The PDK used here is ASAP7 with modified .lib files: the timing, capacitance and power values were changed, while the .lef, .gds and wire RC files are unchanged. All results below are for the modified .lib, and differ from what the original PDK gives.

$ cat config.mk
export PLATFORM = asap7
export DESIGN_NAME = sync_c1tx_fifo
export DESIGN_NICKNAME = d
export VERILOG_FILES = /design/src/rtl/sync_c1tx_fifo.sv
export SDC_FILE = /design/constraint.sdc
export NUM_CORES = 1
export LEC_CHECK = 0
export ABC_AREA = 1
export BUFFER_PORTS_ARGS = -buffer_cell BUFx2_ASAP7_75t_R
export CORE_MARGIN = 2
export CORE_UTILIZATION = 40
export CORNER = TC
export CTS_CLUSTER_SIZE = 16
export DETAILED_ROUTE_END_ITERATION = 12
export PLACE_DENSITY = 0.64
export SKIP_LAST_GASP = 1
export SLEW_MARGIN = 20
export SYNTH_ARGS = -nofsm -noshare
export SYNTH_HDL_FRONTEND = slang
export SYNTH_SLANG_ARGS = --single-unit
export TC_NLDM_LIB_FILES = /design/modified/asap7sc7p5t_AO_RVT_TT_nldm_211120.lib /design/modified/asap7sc7p5t_INVBUF_RVT_TT_nldm_220122.lib /design/modified/asap7sc7p5t_OA_RVT_TT_nldm_211120.lib /design/modified/asap7sc7p5t_SIMPLE_RVT_TT_nldm_211120.lib /design/modified/asap7sc7p5t_SEQ_RVT_TT_nldm_220123.lib
export TNS_END_PERCENT = 50
$ cat constraint.sdc
# times in ps, capacitances in fF
create_clock -name Clk -period 1070 [get_ports Clk]
set_clock_uncertainty 10 [all_clocks]
set_input_delay 107 -clock Clk [delete_from_list [all_inputs] [get_ports Clk]]
set_output_delay 107 -clock Clk [all_outputs]
set_load 10 [all_outputs]
$ cat src/rtl/sync_c1tx_fifo.sv
// Single-clock FIFO for CCI-P transmit paths: head status at T0, popped data registered at T2.
// Optional SYNC_FIFO_STICKY_ERR_EN turns overflow/underflow into sticky registered flags.
module sync_c1tx_fifo #(
    parameter int DATA_WIDTH  = 64,
    parameter int CTL_WIDTH   = 0,
    parameter int DEPTH_BASE2 = 3,
    parameter int GRAM_MODE   = 3,
    parameter int FULL_THRESH = 2
) (
    input  logic                                         Clk,
    input  logic                                         Resetb,
    input  logic [DATA_WIDTH-1:0]                        fifo_din,
    input  logic [((CTL_WIDTH > 0) ? CTL_WIDTH : 1)-1:0] fifo_ctlin,
    input  logic                                         fifo_wen,
    input  logic                                         fifo_rdack,
    output logic [DATA_WIDTH-1:0]                        T2_fifo_dout,
    output logic [((CTL_WIDTH > 0) ? CTL_WIDTH : 1)-1:0] T0_fifo_ctlout,
    output logic                                         T0_fifo_dout_v,
    output logic                                         T0_fifo_empty,
    output logic                                         T0_fifo_full,
    output logic [DEPTH_BASE2:0]                         T0_fifo_count,
    output logic                                         T0_fifo_almFull,
    output logic                                         T0_fifo_underflow,
    output logic                                         T0_fifo_overflow
);

    localparam int DEPTH = 1 << DEPTH_BASE2;
    localparam int CW    = (CTL_WIDTH > 0) ? CTL_WIDTH : 1;
    localparam logic [DEPTH_BASE2-1:0] PTR_ONE   = 1;
    localparam logic [DEPTH_BASE2:0]   CNT_ONE   = 1;
    localparam logic [DEPTH_BASE2:0]   CNT_FULL  = (DEPTH_BASE2+1)'(DEPTH);
    localparam logic [DEPTH_BASE2:0]   CNT_ALMF  = (DEPTH_BASE2+1)'(DEPTH - FULL_THRESH);

    // GRAM_MODE is only a storage hint; reject out-of-range settings at elaboration.
    if (GRAM_MODE < 0 || GRAM_MODE > 3) begin : g_bad_gram_mode
        $error("sync_c1tx_fifo: GRAM_MODE must be 0..3");
    end
    if (FULL_THRESH < 0 || FULL_THRESH >= DEPTH) begin : g_bad_full_thresh
        $error("sync_c1tx_fifo: FULL_THRESH must be 0..DEPTH-1");
    end

    logic [DATA_WIDTH-1:0]  mem_data [DEPTH];
    logic [CW-1:0]          mem_ctl  [DEPTH];

    logic [DEPTH_BASE2-1:0] wr_ptr_q, wr_ptr_d;
    logic [DEPTH_BASE2-1:0] rd_ptr_q, rd_ptr_d;
    logic [DEPTH_BASE2:0]   count_q, count_d;
    logic [DATA_WIDTH-1:0]  t1_dout_q;
    logic                   t1_vld_q;
    logic [DATA_WIDTH-1:0]  t2_dout_q;

    logic empty, full, do_pop, do_wr, ovf_req, udf_req;

    always_comb begin
        empty    = (count_q == '0);
        full     = (count_q == CNT_FULL);
        do_pop   = fifo_rdack && !empty;
        do_wr    = fifo_wen && (!full || do_pop);
        ovf_req  = fifo_wen && full && !fifo_rdack;
        udf_req  = fifo_rdack && empty;
        wr_ptr_d = wr_ptr_q;
        rd_ptr_d = rd_ptr_q;
        count_d  = count_q;
        if (do_wr)  wr_ptr_d = wr_ptr_q + PTR_ONE;
        if (do_pop) rd_ptr_d = rd_ptr_q + PTR_ONE;
        if (do_wr && !do_pop)      count_d = count_q + CNT_ONE;
        else if (do_pop && !do_wr) count_d = count_q - CNT_ONE;
    end

    // Storage is intentionally not reset; count and pointers define validity.
    always_ff @(posedge Clk) begin
        if (do_wr) begin
            mem_data[wr_ptr_q] <= fifo_din;
            mem_ctl[wr_ptr_q]  <= fifo_ctlin;
        end
    end

    always_ff @(posedge Clk or posedge Resetb) begin
        if (Resetb) begin
            wr_ptr_q  <= '0;
            rd_ptr_q  <= '0;
            count_q   <= '0;
            t1_vld_q  <= 1'b0;
            t1_dout_q <= '0;
            t2_dout_q <= '0;
        end else begin
            wr_ptr_q <= wr_ptr_d;
            rd_ptr_q <= rd_ptr_d;
            count_q  <= count_d;
            t1_vld_q <= do_pop;
            if (do_pop)   t1_dout_q <= mem_data[rd_ptr_q];
            if (t1_vld_q) t2_dout_q <= t1_dout_q;
        end
    end

`ifdef SYNC_FIFO_STICKY_ERR_EN
    logic ovf_q, udf_q;

    always_ff @(posedge Clk or posedge Resetb) begin
        if (Resetb) begin
            ovf_q <= 1'b0;
            udf_q <= 1'b0;
        end else begin
            ovf_q <= ovf_q | ovf_req;
            udf_q <= udf_q | udf_req;
        end
    end

    assign T0_fifo_overflow  = ovf_q;
    assign T0_fifo_underflow = udf_q;
`else
    assign T0_fifo_overflow  = ovf_req;
    assign T0_fifo_underflow = udf_req;
`endif

    assign T2_fifo_dout    = t2_dout_q;
    assign T0_fifo_ctlout  = (CTL_WIDTH > 0) ? mem_ctl[rd_ptr_q] : '0;
    assign T0_fifo_dout_v  = !empty;
    assign T0_fifo_empty   = empty;
    assign T0_fifo_full    = full;
    assign T0_fifo_count   = count_q;
    assign T0_fifo_almFull = (count_q >= CNT_ALMF);

endmodule

$ cat asap7_excerpts/config.mk
# From asap7/config.mk (excerpt)
# A value set with ?= is a default, which the design's own settings replace.
export DONT_USE_CELLS          = *x1p*_ASAP7* *xp*_ASAP7*
export DONT_USE_CELLS          += SDF* ICG*
export MIN_ROUTING_LAYER       ?= M2
export MIN_CLK_ROUTING_LAYER   ?= M4
export MAX_ROUTING_LAYER       ?= M7
$ cat asap7_excerpts/tech.lef
# From asap7/lef/asap7_tech_1x_201209.lef (excerpt)
LAYER M2
  TYPE ROUTING ;
  DIRECTION HORIZONTAL ;
  WIDTH 0.018 ;
  PITCH 0.045 0.036 ;
END M2
LAYER M3
  TYPE ROUTING ;
  DIRECTION VERTICAL ;
  PITCH 0.036 ;
  WIDTH 0.018 ;
END M3
LAYER M4
  TYPE ROUTING ;
  DIRECTION HORIZONTAL ;
  PITCH 0.048 ;
  WIDTH 0.024 ;
END M4
LAYER M5
  TYPE ROUTING ;
  DIRECTION VERTICAL ;
  PITCH 0.048 ;
  WIDTH 0.024 ;
END M5
LAYER M6
  TYPE ROUTING ;
  DIRECTION HORIZONTAL ;
  PITCH 0.064 ;
  WIDTH 0.032 ;
END M6
LAYER M7
  TYPE ROUTING ;
  DIRECTION VERTICAL ;
  PITCH 0.064 ;
  WIDTH 0.032 ;
  TYPE ROUTING ;
  DIRECTION VERTICAL ;
END M7
# From asap7/lef/asap7sc7p5t_28_R_1x_220121a.lef (excerpt)
SITE asap7sc7p5t
  CLASS CORE ;
  SIZE 0.054 BY 0.270 ;
END asap7sc7p5t
$ cat asap7_excerpts/setRC.tcl
# From asap7/setRC.tcl (excerpt)
# Resistance in kohm and capacitance in fF, per um of wire. Final timing uses extracted values instead.
set_layer_rc -layer M2 -resistance 4.62311E-02 -capacitance 1.84542E-01
set_layer_rc -layer M3 -resistance 3.63251E-02 -capacitance 1.53955E-01
set_layer_rc -layer M4 -resistance 2.03083E-02 -capacitance 1.89434E-01
set_layer_rc -layer M5 -resistance 1.93005E-02 -capacitance 1.71593E-01
set_layer_rc -layer M6 -resistance 1.18619E-02 -capacitance 1.76146E-01
set_layer_rc -layer M7 -resistance 1.25311E-02 -capacitance 1.47030E-01
set_wire_rc -signal -resistance 3.23151E-02 -capacitance 1.73323E-01
set_wire_rc -clock -resistance 5.13971E-02 -capacitance 1.44549E-01
$ cat asap7_excerpts/modified/cells.lib
/* Modified .lib (not the original ASAP7 values) */
/* Excerpt of the modified library that the flow read. Cells: for some kinds of gate, the type with
   the most instances after synthesis (run 1). Some cells of the worst setup path after synthesis
   (run 1) are included. Some of that path's arcs have their delay table, with only the index points
   near the path's slews and loads. Further tables are examples, with their first few index points
   only. Units and nominal conditions, the same in each file, are given once. Other cells,
   attributes and tables are omitted. */
/* /design/modified/asap7sc7p5t_AO_RVT_TT_nldm_211120.lib (modified) */
library (asap7sc7p5t_AO_RVT_TT_nldm_211120) {
  delay_model : table_lookup;
  capacitive_load_unit (1,ff);
  leakage_power_unit : "1pW";
  time_unit : "1ps";
  voltage_unit : "1V";
  input_threshold_pct_fall : 50;
  input_threshold_pct_rise : 50;
  nom_voltage : 0.7;
  output_threshold_pct_fall : 50;
  output_threshold_pct_rise : 50;
  slew_lower_threshold_pct_fall : 10;
  slew_lower_threshold_pct_rise : 10;
  slew_upper_threshold_pct_fall : 90;
  slew_upper_threshold_pct_rise : 90;
  lu_table_template (delay_template_7x7_x1) {
    variable_1 : input_net_transition;
    variable_2 : total_output_net_capacitance;
  }
  power_lut_template (power_template_7x7_x1) {
    variable_1 : input_transition_time;
    variable_2 : total_output_net_capacitance;
  }
  cell (AO21x1_ASAP7_75t_R) {
    area : 0.08748;
    leakage_power () {
      value : 145.6;
    }
    pin (Y) {
      direction : output;
      function : "(A1 * A2) + (B)";
      max_capacitance : 46.08;
      timing () {
        related_pin : "A1";
        timing_sense : positive_unate;
        timing_type : combinational;
        cell_rise (delay_template_7x7_x1) {
          index_1 ("5, 10");
          index_2 ("0.72, 1.44, 2.88");
          values ( \
            "15.3139, 18.3197, 23.7814", \
            "16.3315, 19.3358, 24.7925" \
          );
        }
      }
      internal_power () {
        related_pin : "B";
        when : "(!A1 * !A2)";
        rise_power (power_template_7x7_x1) {
          index_1 ("5, 10, 20");
          index_2 ("0.72, 1.44");
          values ( \
            "0.093997, 0.0977672", \
            "0.0901282, 0.0936854", \
            "0.0863375, 0.0893355" \
          );
        }
      }
    }
    pin (A1) {
      direction : input;
      capacitance : 0.600507;
      rise_capacitance : 0.600507;
      fall_capacitance : 0.591277;
    }
    pin (A2) {
      direction : input;
      capacitance : 0.615622;
      rise_capacitance : 0.615622;
      fall_capacitance : 0.615179;
    }
    pin (B) {
      direction : input;
      capacitance : 0.616396;
      rise_capacitance : 0.609671;
      fall_capacitance : 0.616396;
    }
  }
}
/* /design/modified/asap7sc7p5t_INVBUF_RVT_TT_nldm_220122.lib (modified) */
library (asap7sc7p5t_INVBUF_RVT_TT_nldm_211120) {
  lu_table_template (delay_template_7x7_x1) {
    variable_1 : input_net_transition;
    variable_2 : total_output_net_capacitance;
  }
  cell (BUFx2_ASAP7_75t_R) {
    area : 0.0729;
    leakage_power () {
      value : 341.065;
    }
    pin (Y) {
      direction : output;
      function : "A";
      max_capacitance : 92.16;
      timing () {
        related_pin : "A";
        timing_sense : positive_unate;
        timing_type : combinational;
        cell_rise (delay_template_7x7_x1) {
          index_1 ("20, 40");
          index_2 ("11.52, 23.04");
          values ( \
            "47.3439, 72.5086", \
            "53.5446, 78.6447" \
          );
        }
      }
    }
    pin (A) {
      direction : input;
      capacitance : 0.747991;
      rise_capacitance : 0.747991;
      fall_capacitance : 0.747922;
    }
  }
  cell (INVx1_ASAP7_75t_R) {
    area : 0.04374;
    leakage_power () {
      value : 75.2034;
    }
    pin (Y) {
      direction : output;
      function : "!A";
      max_capacitance : 46.08;
      timing () {
        related_pin : "A";
        timing_sense : negative_unate;
        timing_type : combinational;
        cell_rise (delay_template_7x7_x1) {
          index_1 ("80, 160, 320");
          index_2 ("1.44, 2.88");
          values ( \
            "22.7799, 31.38", \
            "31.0268, 42.9794", \
            "42.1545, 58.5298" \
          );
        }
      }
    }
    pin (A) {
      direction : input;
      capacitance : 0.68812;
      rise_capacitance : 0.68812;
      fall_capacitance : 0.687808;
    }
  }
}
/* /design/modified/asap7sc7p5t_OA_RVT_TT_nldm_211120.lib (modified) */
library (asap7sc7p5t_OA_RVT_TT_nldm_211120) {
  lu_table_template (delay_template_7x7_x1) {
    variable_1 : input_net_transition;
    variable_2 : total_output_net_capacitance;
  }
  cell (OA21x2_ASAP7_75t_R) {
    area : 0.10206;
    leakage_power () {
      value : 424.995;
    }
    pin (Y) {
      direction : output;
      function : "(A1 * B) + (A2 * B)";
      max_capacitance : 92.16;
      timing () {
        related_pin : "A1";
        timing_sense : positive_unate;
        timing_type : combinational;
        cell_rise (delay_template_7x7_x1) {
          index_1 ("5, 10, 20");
          index_2 ("1.44, 2.88, 5.76");
          values ( \
            "21.6659, 25.4541, 32.029", \
            "23.2281, 27.0137, 33.5805", \
            "26.6284, 30.3565, 36.9348" \
          );
        }
      }
    }
    pin (A1) {
      direction : input;
      capacitance : 0.593512;
      rise_capacitance : 0.585445;
      fall_capacitance : 0.593512;
    }
    pin (A2) {
      direction : input;
      capacitance : 0.625833;
      rise_capacitance : 0.624799;
      fall_capacitance : 0.625833;
    }
    pin (B) {
      direction : input;
      capacitance : 0.61274;
      rise_capacitance : 0.61274;
      fall_capacitance : 0.604669;
    }
  }
}
/* /design/modified/asap7sc7p5t_SIMPLE_RVT_TT_nldm_211120.lib (modified) */
library (asap7sc7p5t_SIMPLE_RVT_TT_nldm_211120) {
  lu_table_template (delay_template_7x7_x1) {
    variable_1 : input_net_transition;
    variable_2 : total_output_net_capacitance;
  }
  power_lut_template (power_template_7x7_x1) {
    variable_1 : input_transition_time;
    variable_2 : total_output_net_capacitance;
  }
  cell (AND2x2_ASAP7_75t_R) {
    area : 0.08748;
    leakage_power () {
      value : 359.486;
    }
    pin (Y) {
      direction : output;
      function : "(A * B)";
      max_capacitance : 92.16;
      timing () {
        related_pin : "A";
        timing_sense : positive_unate;
        timing_type : combinational;
        cell_rise (delay_template_7x7_x1) {
          index_1 ("5, 10, 20");
          index_2 ("1.44, 2.88, 5.76");
          values ( \
            "17.8557, 21.1482, 26.8688", \
            "18.9687, 22.2513, 27.9939", \
            "21.09, 24.367, 30.0949" \
          );
        }
      }
    }
    pin (A) {
      direction : input;
      capacitance : 0.492993;
      rise_capacitance : 0.492993;
      fall_capacitance : 0.479505;
    }
    pin (B) {
      direction : input;
      capacitance : 0.536848;
      rise_capacitance : 0.536546;
      fall_capacitance : 0.536848;
    }
  }
  cell (FAx1_ASAP7_75t_R) {
    area : 0.20412;
    leakage_power () {
      value : 320.405;
    }
    pin (CON) {
      direction : output;
      function : "(!A * !B) + (!A * !CI) + (!B * !CI)";
      max_capacitance : 46.08;
      timing () {
        related_pin : "A";
        timing_sense : negative_unate;
        timing_type : combinational;
        cell_rise (delay_template_7x7_x1) {
          index_1 ("5, 10, 20");
          index_2 ("0.72, 1.44, 2.88");
          values ( \
            "20.0122, 25.8827, 37.5595", \
            "21.6791, 27.6056, 39.2681", \
            "24.6619, 30.581, 42.2899" \
          );
        }
      }
    }
    pin (SN) {
      direction : output;
      function : "(A * B * !CI) + (A * !B * CI) + (!A * B * CI) + (!A * !B * !CI)";
      max_capacitance : 46.08;
    }
    pin (A) {
      direction : input;
      capacitance : 2.24716;
      rise_capacitance : 2.24265;
      fall_capacitance : 2.24716;
    }
    pin (B) {
      direction : input;
      capacitance : 2.45595;
      rise_capacitance : 2.45491;
      fall_capacitance : 2.45595;
    }
    pin (CI) {
      direction : input;
      capacitance : 1.83819;
      rise_capacitance : 1.83553;
      fall_capacitance : 1.83819;
    }
  }
  cell (NAND2x1_ASAP7_75t_R) {
    area : 0.08748;
    leakage_power () {
      value : 111.307;
    }
    pin (Y) {
      direction : output;
      function : "(!A) + (!B)";
      max_capacitance : 46.08;
      timing () {
        related_pin : "B";
        timing_sense : negative_unate;
        timing_type : combinational;
        cell_rise (delay_template_7x7_x1) {
          index_1 ("40, 80");
          index_2 ("1.44, 2.88");
          values ( \
            "19.1355, 25.4033", \
            "26.092, 34.5831" \
          );
        }
      }
      internal_power () {
        related_pin : "B";
        rise_power (power_template_7x7_x1) {
          index_1 ("5, 10");
          index_2 ("0.72, 1.44, 2.88");
          values ( \
            "0.172567, 0.179431, 0.184991", \
            "0.165778, 0.171156, 0.177377" \
          );
        }
      }
    }
    pin (A) {
      direction : input;
      capacitance : 0.980281;
      rise_capacitance : 0.980281;
      fall_capacitance : 0.944431;
    }
    pin (B) {
      direction : input;
      capacitance : 0.980428;
      rise_capacitance : 0.978955;
      fall_capacitance : 0.980428;
    }
  }
  cell (NOR2x1_ASAP7_75t_R) {
    area : 0.08748;
    leakage_power () {
      value : 169.87;
    }
    pin (Y) {
      direction : output;
      function : "(!A * !B)";
      max_capacitance : 46.08;
      timing () {
        related_pin : "B";
        timing_sense : negative_unate;
        timing_type : combinational;
        cell_fall (delay_template_7x7_x1) {
          index_1 ("20, 40");
          index_2 ("11.52, 23.04");
          values ( \
            "55.2217, 98.027", \
            "63.3287, 106.387" \
          );
        }
      }
    }
    pin (A) {
      direction : input;
      capacitance : 1.01137;
      rise_capacitance : 0.97338;
      fall_capacitance : 1.01137;
    }
    pin (B) {
      direction : input;
      capacitance : 1.02735;
      rise_capacitance : 1.02735;
      fall_capacitance : 1.02486;
    }
  }
  cell (OR3x1_ASAP7_75t_R) {
    area : 0.08748;
    leakage_power () {
      value : 167.937;
    }
    pin (Y) {
      direction : output;
      function : "(A) + (B) + (C)";
      max_capacitance : 46.08;
      timing () {
        related_pin : "A";
        timing_sense : positive_unate;
        timing_type : combinational;
        cell_rise (delay_template_7x7_x1) {
          index_1 ("5, 10");
          index_2 ("0.72, 1.44");
          values ( \
            "14.103, 17.3469", \
            "15.8792, 19.117" \
          );
        }
      }
    }
    pin (A) {
      direction : input;
      capacitance : 0.709811;
      rise_capacitance : 0.709811;
      fall_capacitance : 0.707294;
    }
    pin (B) {
      direction : input;
      capacitance : 0.663674;
      rise_capacitance : 0.650092;
      fall_capacitance : 0.663674;
    }
    pin (C) {
      direction : input;
      capacitance : 0.664018;
      rise_capacitance : 0.649168;
      fall_capacitance : 0.664018;
    }
  }
  cell (TIEHIx1_ASAP7_75t_R) {
    area : 0.04374;
    leakage_power () {
      value : 1.36786;
    }
    pin (H) {
      direction : output;
      function : "1";
    }
  }
  cell (XOR2x2_ASAP7_75t_R) {
    area : 0.16038;
    leakage_power () {
      value : 591.059;
    }
    pin (Y) {
      direction : output;
      function : "(A * !B) + (!A * B)";
      max_capacitance : 92.16;
      timing () {
        related_pin : "A";
        timing_sense : positive_unate;
        timing_type : combinational;
        when : "!B";
        cell_rise (delay_template_7x7_x1) {
          index_1 ("5, 10");
          index_2 ("1.44, 2.88, 5.76");
          values ( \
            "23.7412, 27.7677, 34.6683", \
            "24.9845, 29.0082, 35.9087" \
          );
        }
      }
    }
    pin (A) {
      direction : input;
      capacitance : 1.13263;
      rise_capacitance : 1.03215;
      fall_capacitance : 1.13263;
    }
    pin (B) {
      direction : input;
      capacitance : 1.1956;
      rise_capacitance : 1.1956;
      fall_capacitance : 1.18613;
    }
  }
}
/* /design/modified/asap7sc7p5t_SEQ_RVT_TT_nldm_220123.lib (modified) */
library (asap7sc7p5t_SEQ_RVT_TT_nldm_220123) {
  lu_table_template (delay_template_7x7) {
    variable_1 : input_net_transition;
    variable_2 : total_output_net_capacitance;
  }
  power_lut_template (passive_power_template_7x1) {
    variable_1 : input_transition_time;
  }
  cell (DFFASRHQNx1_ASAP7_75t_R) {
    area : 0.37908;
    pin (QN) {
      direction : output;
      function : "IQN";
      max_capacitance : 46.08;
      timing () {
        related_pin : "CLK";
        timing_sense : non_unate;
        timing_type : rising_edge;
        cell_fall (delay_template_7x7) {
          index_1 ("5, 10");
          index_2 ("5.76, 11.52");
          values ( \
            "87.0969, 110.441", \
            "88.9645, 112.314" \
          );
        }
      }
    }
    pin (CLK) {
      direction : input;
      capacitance : 0.592511;
      rise_capacitance : 0.592511;
      fall_capacitance : 0.590203;
    }
    pin (D) {
      direction : input;
      capacitance : 0.718949;
      rise_capacitance : 0.718949;
      fall_capacitance : 0.715206;
    }
    pin (RESETN) {
      direction : input;
      capacitance : 0.946931;
      rise_capacitance : 0.946931;
      fall_capacitance : 0.943775;
    }
    pin (SETN) {
      direction : input;
      capacitance : 1.3817;
      rise_capacitance : 1.37887;
      fall_capacitance : 1.3817;
    }
    ff (IQN,IQNN) {
      clear : "!SETN";
      clocked_on : "CLK";
      next_state : "!D";
      preset : "!RESETN";
    }
  }
  cell (DFFHQNx1_ASAP7_75t_R) {
    area : 0.2916;
    leakage_power () {
      value : 572.045;
    }
    pin (QN) {
      direction : output;
      function : "IQN";
      max_capacitance : 46.08;
    }
    pin (CLK) {
      direction : input;
      capacitance : 0.607662;
      rise_capacitance : 0.607318;
      fall_capacitance : 0.607662;
      internal_power () {
        when : "(!D * !QN)";
        fall_power (passive_power_template_7x1) {
          index_1 ("5, 10");
          values ( \
            "0.436116, 0.433508" \
          );
        }
      }
    }
    pin (D) {
      direction : input;
      capacitance : 0.715292;
      rise_capacitance : 0.715292;
      fall_capacitance : 0.711304;
    }
    ff (IQN,IQNN) {
      clocked_on : "CLK";
      next_state : "!D";
    }
  }
}
# results with the modified .lib
**Use of the excerpt's cells after synthesis (run 1)**

Instances and area:

| cell | number | total area (um^2) |
|---|---|---|
| AO21x1 | 1008 | 88.180 |
| NAND2x1 | 583 | 51.001 |
| DFFHQNx1 | 512 | 149.299 |
| BUFx2 | 308 | 22.453 |
| NOR2x1 | 180 | 15.746 |
| DFFASRHQNx1 | 139 | 52.692 |
| INVx1 | 130 | 5.686 |
| OA21x2 | 65 | 6.634 |
| AND2x2 | 45 | 3.937 |
| XOR2x2 | 7 | 1.123 |
| FAx1 | 1 | 0.204 |
| OR3x1 | 1 | 0.087 |
| TIEHIx1 | 1 | 0.044 |
| other types (15) | 626 | 89.375 |
| total | 3606 | 486.462 |

**Slew, load and delay along the worst setup path after synthesis (run 1)**

Ideal clock, no wire load.

- Path kind: reg2out
- Clock arrival at the launching flip-flop: 0.0 ps

Arc by arc:

| cell | pins | edge in and out | input slew (ps) | fanout | load capacitance (fF) | cell delay (ps) |
|---|---|---|---|---|---|---|
| DFFASRHQNx1 | CLK to QN | rise to fall | 0.0 | 7 | 6.86 | 89.7 |
| NAND2x1 | B to Y | fall to rise | 68.3 | 2 | 2.05 | 27.4 |
| NOR2x1 | B to Y | rise to fall | 30.6 | 3 | 11.67 | 60.1 |
| INVx1 | A to Y | fall to rise | 96.9 | 2 | 1.50 | 24.9 |
| BUFx2 | A to Y | rise to rise | 29.2 | 10 | 15.40 | 58.7 |

- Arrival: 260.7 ps
- Required time: 953.0 ps
- Slack: 692.3 ps

# results with the modified .lib
==> results of run 1 <==
cells by family after synthesis:
logic type,count (synthesis),synth area share (%)
flip-flops,651,41.52
adder cells (fa/ha/maj),1,0.04196
other,2,0.01798
buffers and inverters,515,7.640
AO/OA/AOI/OAI,1243,23.57
XOR/XNOR,7,0.2308
AND/OR/NAND/NOR,1187,26.98
sequential cells by signal, indices dropped and copies added (netlist names):
| signal | flops |
|---|---|
| wr_ptr_q | 3 |
| rd_ptr_q | 3 |
| t1_vld_q | 1 |
| mem_data | 512 |
| t1_dout_q | 64 |
| T0_fifo_count | 4 |
| T2_fifo_dout | 64 |
critical path, stage by stage, from the launching register on:
cell and delay, ps:
DFFASRHQNx1 88, INVx2 24, NAND2x2 11, NOR2x2 15, AOI21x1 34, NAND2x2 38, INVx11 26, BUFx6f 110
AO21x1 55, NAND2x1 10
cell usage in the layout, fill, tap and decap left out, drive strengths merged:
| cell type | count |
|---|---|
| XOR2 | 7 |
| AND2 | 45 |
| OA21 | 65 |
| FA | 1 |
| TIELO | 1 |
| BUF | 242 |
| OR3 | 1 |
| NAND3 | 372 |
| NOR2 | 181 |
| DFFASRHQN | 139 |
| INV | 165 |
| AO21 | 1008 |
| DFFHQN | 512 |
| OAI21 | 22 |
| AOI21 | 148 |
| AND3 | 1 |
| NAND2 | 587 |
| TIEHI | 139 |
through the flow:
step	util, %	setup slack (ps)	instances	hold slack, ps
2_1_floorplan	-	566.0	3744	51.26
3_3_place_gp	40.43	474.4	3862	52.33
3_5_place_dp	40.56	465.5	3866	52.65
4_1_cts	41.92	498.8	3945	0.7189
5_1_grt	42.28	453.7	3957	2.794
6_report	42.28	391.7	3957	9.859
what timing repair did:
item | in CTS | in global routing
setup buffers | 0 | 0
endpoints found under the hold margin | 0 | 19
endpoints found under the setup margin | 0 | 0
hold buffers | 0 | 2
worst max path at each step:
stage,to,from,slack (ps)
4_1_cts,T0_fifo_count[3],T0_fifo_count[2],499
2_1_floorplan,T0_fifo_count[0],Resetb,566
6_report,mem_data[1][13],T0_fifo_count[3],392
3_3_place_gp,T0_fifo_count[3],fifo_rdack,474
3_5_place_dp,T0_fifo_count[3],fifo_rdack,466
5_1_grt,mem_data[5][4],T0_fifo_count[3],454
power by group through the flow:
| stage | clock network, mW | registers [mW] | logic [mW] |
|---|---|---|---|
| 2_1_floorplan | 0 | 1.26 | 1.94 |
| 3_5_place_dp | 0 | 1.29 | 2.11 |
| 4_1_cts | 0.562 | 1.26 | 2.11 |
| 3_3_place_gp | 0 | 1.28 | 2.09 |
| 6_report | 0.553 | 1.26 | 2.13 |
| 5_1_grt | 0.584 | 1.29 | 2.24 |
metal layers:
| metal | vias to the layer above | global-route usage (%) |
|---|---|---|
| M6 | 0 | 0 |
| M4 | 166 | 1.620 |
| M1 | 11803 | - |
| M5 | 2 | 1.884 |
| M3 | 1081 | 13.93 |
| M2 | 16979 | 19.92 |
| M7 | - | 0 |
area by class of cell:
| cell class | instances | area, µm² | area share [%] |
|---|---|---|---|
| inverters | 135 | 6.444 | 1.268 |
| well taps | 321 | 9.360 | 1.842 |
| clock buffers | 49 | 14.99 | 2.949 |
| clock inverters | 30 | 1.371 | 0.2697 |
| multi-input cells | 2438 | 247.2 | 48.65 |
| flip-flops and latches | 651 | 202.0 | 39.75 |
| repair buffers | 193 | 20.69 | 4.071 |
| tie cells | 140 | 6.124 | 1.205 |
==> impl_results.md, run 1 <==
- Synth async-reset ratio: 21.35%
- Clock root buffer: BUFx8
- Status: complete, but fails checks
- Starting DRT DRC Count: 602
- Synthesis-to-finish area growth: 4.466%
- Post-cts resize count: 0
- DRT Wirelength: 9901 µm
- Synth top area share: 30.69%
- TritonCTS buffer count: 46
- Pwr/cell area: 7768 mW/mm²
- Flop2flop setup slack: 392 ps
- HP Start: fifo_din[40]
- Clk slew on worst S/H paths: 18 ps
- R2R Path End: mem_data[1][13]
- Power share of the combinational group: 54.0%
- Port bufs: 141
- Synth top area cells: DFFHQNx1 31%, AO21x1 18%, NAND3x1 12%, DFFASRHQNx1 11%, NAND2x1 10%
- Final worst-path cycle share: 63.39%
- CP max FO: 158
- Die area: 0.001511 mm²
- Via count: 30031
- Vias in the first global route: 26634
- Chip width: 38.87 µm
- Sw power: 1.875 mW
- Fmax: 1.474 GHz
- Most common cell in the synthesized netlist: AO21x1
- R2r worst-path depth: 9
- Commonest cells in the netlist: 1008 x AO21x1, 583 x NAND2x1, 512 x DFFHQNx1
- GRT Util Overall: 7.622%
- Detail Route Antenna Nets: 0
- Synth Flop Type: DFFHQNx1
- Hold path depth: 3
- Setup TNS: 0 ps
- Total chip power: 3.948 mW
- M2 wire length: 4530 µm
- Htree depth: 2
- Synth Area per Inst: 0.1349 µm²
- CP endpoint kind: flop
- Vias per std cell: 7.589
- Die H: 38.87 µm
- TritonRoute pass-1 iters: 4
- Worst-Skew Late Latency: 124 ps
- Largest net degree at the start of global routing: 169
- GPL Wtd Cong: 0.5236
- Worst vdd ir: 3498 µV
- R2r startpoint: T0_fifo_count[3]
- Register area share after synthesis: 41.52%
- Synth Register Bits: 651
- Num ports: 144
- CP arrival: 768 ps
- Fin. max-slew vios: 101
- Number of max-cap violations: 0
- CTS tree: built
- P_int: 2.072 mW
- Cell taking the most area after synthesis: DFFHQNx1
- Kind of critical path: flop to flop
- Clock tree sinks: 651
- Share of power burned in registers: 32.0%
- M3 WL post-DR: 4332 µm
- Final setup fails: 0
- Final Cell Area: 508.2 µm²
- RSZ-0062 raised after global routing: false
- Placed inst area: 487.5 µm²
- Post-layout nets: 3675
- First-pass GRT wire length: 15030 µm
- Max_slew headroom: -47.58%
- Worst min path class: input pin to flop
- Warning count from the yosys run: 1
- FP Rows: 128
- Total global routing overflow: 0
- Failing checks: slew limit
- DP HPWL: 5490 µm
- Hold path endpoint: mem_data[0][40]
- WL M4: 690 µm
- Fin crit period: 678.3 ps
- CP required: 1159 ps
- Sw Share: 47.50%
- Post-Synthesis Cells: 3606
- Residual DRC: 0
- Synthesized area: 486.5 µm²
- Share of cells above drive strength 1: 10.34%
- Core area: 0.001202 mm²
- Synth cell types: 28
- Worst Setup Start Kind: flop
- Inserted Diodes: 0
- Layout fillers: 5719
- Worst-case clock buffer depth: 3
- Hold Fails Final Rpt: 0
- Wire per inst: 2.502 µm
- Initial Utilization: 40.48%
- Actual slew at the worst max-slew pin: 472.3 ps
- LEAKAGE: 711.8 nW
- Clock network fraction of design power: 14.0%
Note: power is estimated with default switching activity, not from simulation.
==> run 2, diff against run 1 <==
--- a/config.mk
+++ b/config.mk
@@ -12,7 +12,7 @@
 export CORNER = TC
 export CTS_CLUSTER_SIZE = 16
 export DETAILED_ROUTE_END_ITERATION = 12
-export PLACE_DENSITY = 0.64
+export PLACE_DENSITY = 0.66
 export SKIP_LAST_GASP = 1
 export SLEW_MARGIN = 20
 export SYNTH_ARGS = -nofsm -noshare
==> constraint.sdc (replaced) <==
# times in ps, capacitances in fF
create_clock -name Clk -period 560 [get_ports Clk]
set_clock_uncertainty 10 [all_clocks]
set_input_delay 56 -clock Clk [delete_from_list [all_inputs] [get_ports Clk]]
set_output_delay 56 -clock Clk [all_outputs]
set_load 10 [all_outputs]
# results with the modified .lib
==> run 2 against run 1 <==
Against the previous run: the run now ends clean; first-iteration DRC count down 6.0%; wire length is 1.2% higher; worst hold slack got worse by 0.063 ps; sequential share of layout area down 1.5 points; cell area rose by 4.0%; critical path depth up 1; die area is the same.
==> impl_results.md, run 2 (synthesis results as in run 1) <==
- Sw power: 3.617 mW (was 1.875 mW)
- DRT Wirelength: 10020 µm (was 9901 µm)
- M3 WL post-DR: 4711 µm (was 4332 µm)
- Setup TNS: 0 ps (unchanged)
- First-pass GRT wire length: 15400 µm (was 15030 µm)
- CP Cell Sequence: INVx2 > NAND2x2 > NOR2x2 > AOI21x1 > NAND2x1 > INVx8 > BUFx24 > BUFx24 > AO21x1 > NAND2x1 (was INVx2 > NAND2x2 > NOR2x2 > AOI21x1 > NAND2x2 > INVx11 > BUFx6f > AO21x1 > NAND2x1)
- Most common cell after layout, fill and taps aside: AO21x1 (unchanged)
- Detail Route Antenna Nets: 0 (unchanged)
- Starting DRT DRC Count: 566 (was 602)
- Actual slew at the worst max-slew pin: 267.7 ps (was 472.3 ps)
- Chip width: 38.87 µm (unchanged)
- Worst vdd ir: 6693 µV (was 3498 µV)
- Fin crit period: 507.3 ps (was 678.3 ps)
- Largest net degree at the start of global routing: 304 (was 169)
- Wire per inst: 2.360 µm (was 2.502 µm)
- GRT Util Overall: 7.738% (was 7.622%)
- Clock tree sinks: 651 (unchanged)
- Via count: 31322 (was 30031)
- Fin. max-slew vios: 0 (was 101)
- Worst min path class: input pin to flop (unchanged)
- Htree depth: 2 (unchanged)
- CP required: 652 ps (was 1159 ps)
- FP Rows: 128 (unchanged)
- Die H: 38.87 µm (unchanged)
- Total global routing overflow: 0 (unchanged)
- Power share of the combinational group: 54.2% (was 54.0%)
- Hold Fails Final Rpt: 0 (unchanged)
- GPL Wtd Cong: 0.5280 (was 0.5236)
- Final hold slack: 9.797 ps (was 9.859 ps)
- Status: completed (was complete, but fails checks)
- Worst-case clock buffer depth: 3 (unchanged)
- Final worst-path cycle share: 90.59% (was 63.39%)
- CP max stage delay: 87 ps (was 110 ps)
- Share of power burned in registers: 31.9% (was 32.0%)
- Max_slew headroom: 16.35% (was -47.58%)
- Synthesis-to-finish area growth: 8.608% (was 4.466%)
- Inserted Diodes: 0 (unchanged)
- Residual DRC: 0 (unchanged)
- Clk slew on worst S/H paths: 20 ps (was 18 ps)
- CTS tree: built (unchanged)
- Kind of critical path: flop to flop (unchanged)
- TritonCTS buffer count: 46 (unchanged)
- Post-placement cell count: 3892 (was 3866)
- Core area: 0.001202 mm² (unchanged)
- CP endpoint kind: flop (unchanged)
- RSZ-0062 raised after global routing: false (unchanged)
- Largest register FFs: 512 (unchanged)
- Die area: 0.001511 mm² (unchanged)
- Sw Share: 47.79% (was 47.50%)
- Most frequent cells in the layout: 1008 x AO21x1, 583 x NAND2x1, 512 x DFFHQNx1 (unchanged)
- Worst Setup Start Kind: flop (unchanged)
- Pwr/cell area: 14330 mW/mm² (was 7768 mW/mm²)
- Vias in the first global route: 27946 (was 26634)
- Worst-Skew Late Latency: 127 ps (was 124 ps)
- WL M4: 641 µm (was 690 µm)
- CP arrival: 600 ps (was 768 ps)
- Post-layout nets: 3961 (was 3675)
- M2 wire length: 4484 µm (was 4530 µm)
- Clock root buffer: BUFx8 (unchanged)
- Biggest register: mem_data (unchanged)
- Vias per std cell: 7.379 (was 7.589)
- DP HPWL: 5655 µm (was 5490 µm)
- Final setup fails: 0 (unchanged)
- Initial Utilization: 40.48% (unchanged)
- Port bufs: 141 (unchanged)
- Clock network fraction of design power: 13.9% (was 14.0%)
- Non-filler cells, final: 4245 (was 3957)
- Setup Fix Bufs, Post-CTS: 0 (unchanged)
- P_int: 3.951 mW (was 2.072 mW)
- Crit-path slowest cell: DFFASRHQNx1 (was BUFx6f)
- Number of max-cap violations: 0 (unchanged)
- LEAKAGE: 763.6 nW (was 711.8 nW)
- Share of cells above drive strength 1: 16.87% (was 10.34%)
- Num ports: 144 (unchanged)
- CP max FO: 113 (was 158)
- Fmax: 1.971 GHz (was 1.474 GHz)
- TritonRoute pass-1 iters: 4 (unchanged)
==> run 2: power groups by stage <==
stage	registers, mW	clock network [mW]	logic (mW)
global route	2.46	1.11	4.31
global placement	2.45	0	4.01
CTS	2.42	1.06	4.10
detailed placement	2.46	0	4.04
floorplan	2.41	0	3.70
finish	2.42	1.05	4.10
==> run 2: worst paths after layout <==
path                                       start               end  slack [ps]  depth (start not counted)
worst min-delay path                  fifo_rdack     t1_dout_q[60]          10                          5
worst max register to register  T0_fifo_count[3]   mem_data[0][44]          53                         10
min in group asynchronous                 Resetb     t1_dout_q[29]          22                          6
worst max-delay path            T0_fifo_count[3]   mem_data[0][44]          53                         10
worst min register to register   mem_data[6][12]   mem_data[6][12]          52                          2
max in group asynchronous                 Resetb  T2_fifo_dout[18]         440                          6
==> run 2: metrics by stage <==
stage / area [µm²] / setup WS, ps / util, % / power (mW)
finish: 528.3 / 52.72 / 43.96 / 7.569
CTS: 526.3 / 56.06 / 43.79 / 7.578
global placement: 490.1 / 109.6 / 40.78 / 6.462
floorplan: 492.5 / 107.0 / - / 6.112
detailed placement: 490.1 / 105.3 / 40.78 / 6.498
global route: 528.3 / 40.55 / 43.96 / 7.869
==> run 2: area by class of cell <==
type	instances	area, µm²
fillers	5900	673.5
inverters	135	6.444
clock inverters	35	2.566
clock buffers	46	14.03
multi-input cells	2438	247.2
repair buffers	479	40.61
flip-flops and latches	651	202.0
well taps	321	9.360
tie cells	140	6.124
==> run 2: worst max-delay path, delay by kind of cell, from the launching register on <==
kind | cells | cell delay [ps]
AOI/OAI and AO/OA | 2 | 82
buffers and inverters | 4 | 148
and+or+nand+nor | 4 | 81
DFF | 1 | 87
==> run 2: repair_timing <==
item                                    CTS  global route
hold buffers                            267             0
endpoints found under the setup margin    0            22
endpoints found under the hold margin   576             0
==> run 2: per-layer routing <==
layer | global-route usage (%) | up-vias | part of all wire, %
M7 | 0 | - | 0
M6 | 0 | 0 | 0
M5 | 1.149 | 0 | 1.8
M4 | 1.129 | 149 | 6.4
M3 | 15.34 | 1200 | 47
M2 | 19.95 | 17596 | 45
M1 | - | 12377 | -
==> run 3, diff against run 2 <==
--- a/config.mk
+++ b/config.mk
@@ -12,7 +12,7 @@
 export CORNER = TC
 export CTS_CLUSTER_SIZE = 16
 export DETAILED_ROUTE_END_ITERATION = 12
-export PLACE_DENSITY = 0.66
+export PLACE_DENSITY = 0.64
 export SKIP_LAST_GASP = 1
 export SLEW_MARGIN = 20
 export SYNTH_ARGS = -nofsm -noshare
==> constraint.sdc (replaced) <==
# times in ps, capacitances in fF
create_clock -name Clk -period 545 [get_ports Clk]
set_clock_uncertainty 10 [all_clocks]
set_input_delay 54.5 -clock Clk [delete_from_list [all_inputs] [get_ports Clk]]
set_output_delay 54.5 -clock Clk [all_outputs]
set_load 10 [all_outputs]
# results with the modified .lib
==> run 3 against run 2 <==
Against the previous run: combinational power rose by 3%; global-route usage rose by 0.055 points; power rose by 2.9%; worst setup slack improved by 6.7 ps; worst hold slack improved by 4.2 ps; sequential power rose by 3%; count of clock-buffer cells in the layout did not move; cell count barely moved; cell area barely moved; wire length rose by 0.70%; critical endpoint is now T0_fifo_dout_v; highest routed layer unchanged.
==> impl_results.md, run 3 (synthesis results as in run 1) <==
- Num ports: 144 (unchanged)
- Inserted Diodes: 0 (unchanged)
- Core area: 0.001202 mm² (unchanged)
- Clk slew on worst S/H paths: 17 ps (was 20 ps)
- LEAKAGE: 766.4 nW (was 763.6 nW)
- Worst-Skew Late Latency: 127 ps (about the same)
- Starting DRT DRC Count: 586 (was 566)
- Residual DRC: 0 (unchanged)
- Clock tree sinks: 651 (unchanged)
- Largest net degree at the start of global routing: 173 (was 304)
- GPL Wtd Cong: 0.5266 (was 0.5280)
- Kind of critical path: flop to primary output (was flop to flop)
- Actual slew at the worst max-slew pin: 295.9 ps (was 267.7 ps)
- Synthesis-to-finish area growth: 8.587% (was 8.608%)
- Die area: 0.001511 mm² (unchanged)
- TritonCTS buffer count: 46 (unchanged)
- Die H: 38.87 µm (unchanged)
- Via count: 31357 (was 31322)
- Max_slew headroom: 7.520% (was 16.35%)
- Worst-case clock buffer depth: 3 (unchanged)
- Non-filler cells, final: 4241 (was 4245)
- Setup TNS: 0 ps (unchanged)
- Worst min path class: input pin to async pin (was input pin to flop)
- Vias in the first global route: 27742 (was 27946)
- First-pass GRT wire length: 15500 µm (was 15400 µm)
- Chip width: 38.87 µm (unchanged)
- Number of max-cap violations: 0 (unchanged)
- Vias per std cell: 7.394 (was 7.379)
- Worst Setup Start Kind: flop (unchanged)
- Biggest register: mem_data (unchanged)
- RSZ-0062 raised after global routing: false (unchanged)
- Hold Fails Final Rpt: 0 (unchanged)
- WP buf/inv: 2 (was 4)
- Clock root buffer: BUFx8 (unchanged)
- CP arrival: 421 ps (was 600 ps)
- M3 WL post-DR: 4722 µm (was 4711 µm)
- Wire per inst: 2.379 µm (was 2.360 µm)
- Fin. max-slew vios: 0 (unchanged)
- Share of cells above drive strength 1: 16.81% (was 16.87%)
- M2 wire length: 4553 µm (was 4484 µm)
- DP HPWL: 5672 µm (was 5655 µm)
- Crit-path slowest cell: DFFASRHQNx1 (unchanged)
- CP top delay family: buffers and inverters (unchanged)
- Final WS setup: 59.37 ps (was 52.72 ps)
- Port bufs: 141 (unchanged)
- Post-placement cell count: 3891 (was 3892)
- Post-layout util: 43.95% (was 43.96%)
- Post-cts resize count: 0
- Final setup fails: 0 (unchanged)
- CTS tree: built (unchanged)
- CP max FO: 20 (was 113)
- FP Rows: 128 (unchanged)
- Fin crit period: 485.6 ps
- Place WS: 99.18 ps (was 105.3 ps)
- Largest register FFs: 512 (unchanged)
- Fmax: 2.059 GHz
- CP Cell Sequence: NAND2x1 > NOR2x1 > INVx1 > BUFx2 (was INVx2 > NAND2x2 > NOR2x2 > AOI21x1 > NAND2x1 > INVx8 > BUFx24 > BUFx24 > AO21x1 > NAND2x1)
- CP required: 481 ps (was 652 ps)
- GRT Util Overall: 7.793% (was 7.738%)
- Htree depth: 2 (unchanged)
- CP max stage delay: 100 ps (was 87 ps)
- Most frequent cells in the layout: 1008 x AO21x1, 583 x NAND2x1, 512 x DFFHQNx1 (unchanged)
- Total global routing overflow: 0 (unchanged)
- Detail Route Antenna Nets: 0 (unchanged)
- Worst vdd ir: 9937 µV (was 6693 µV)
- DRT Wirelength: 10090 µm (was 10020 µm)
- Most common cell after layout, fill and taps aside: AO21x1 (unchanged)
- Post-layout nets: 3958 (was 3961)
- WL M4: 632 µm (was 641 µm)
- Pwr/cell area: 14750 mW/mm² (was 14330 mW/mm²)
- Register area: 202.0 µm² (unchanged)
- CP endpoint kind: primary output (was flop)
- Initial Utilization: 40.48% (unchanged)
- Layout fillers: 5913 (was 5900)
- R2r worst-path depth: 7 (was 10)
- Final worst-path cycle share: 89.11%
- Stages on the worst setup path: 4 (was 10)
- TritonRoute pass-1 iters: 4 (unchanged)
- Multi-input logic area: 247.2 µm² (unchanged)
- Status: completed (unchanged)
- Final hold slack: 13.97 ps (was 9.797 ps)
==> run 3: cell types whose count changed in the layout (fill, tap and decap cells not counted), sizes merged <==
cell and delta:
INV -1, BUF -3
==> run 3: metrics by stage <==
step / cell area (µm²) / power [mW]
5_1_grt: 528.2 / 8.103
2_1_floorplan: 492.5 / 6.280
4_1_cts: 526.5 / 7.802
3_3_place_gp: 490.5 / 6.665
6_report: 528.2 / 7.790
3_5_place_dp: 490.5 / 6.698
==> run 3: layout make-up <==
class	count	share of cell area, %
timing repair buffer	476	7.676
sequential	651	38.24
clock inverter	34	0.4775
tie	140	1.159
clock buffer	46	2.655
tap	321	1.772
inverter	135	1.220
multi-input combinational	2438	46.80
==> run 3: final timing paths <==
path / from / endpoint / slack, ps
setup reg to reg: wr_ptr_q[1] / mem_data[5][4] / 64
hold / removal: Resetb / T0_fifo_count[2] / 14
setup / recovery: T0_fifo_count[2] / T0_fifo_dout_v / 59
max in group asynchronous: Resetb / T2_fifo_dout[33] / 438
min in group Clk: fifo_rdack / T0_fifo_count[3] / 14
hold reg to reg: mem_data[5][12] / mem_data[5][12] / 52
==> run 3: worst register-to-register path, stage by stage (launching register included) <==
cell	delay, ps
DFFASRHQNx1	90
INVx1	27
NOR2x1	45
BUFx24	53
BUFx24	36
BUFx24	71
NAND3x1	122
NAND2x1	12
==> run 3: repair_timing <==
item / 4_1_cts / 5_1_grt
setup buffers: 0 / 0
hold endpoints to repair: 675 / 0
endpoints found under the setup margin: 0 / 0
hold buffers: 266 / 0
==> run 3: where the power goes <==
part	switching, mW	leakage [nW]	internal [mW]
clock network	0.642	58.0	0.437
registers	0.432	353	2.05
logic	2.65	356	1.58
==> run 3: per-layer routing <==
metal	part of all wire, %	GRT usage [%]
M6	0	0
M4	6.3	1.176
M2	45	20.46
M7	0	0
M5	1.8	1.134
M3	47	15.12
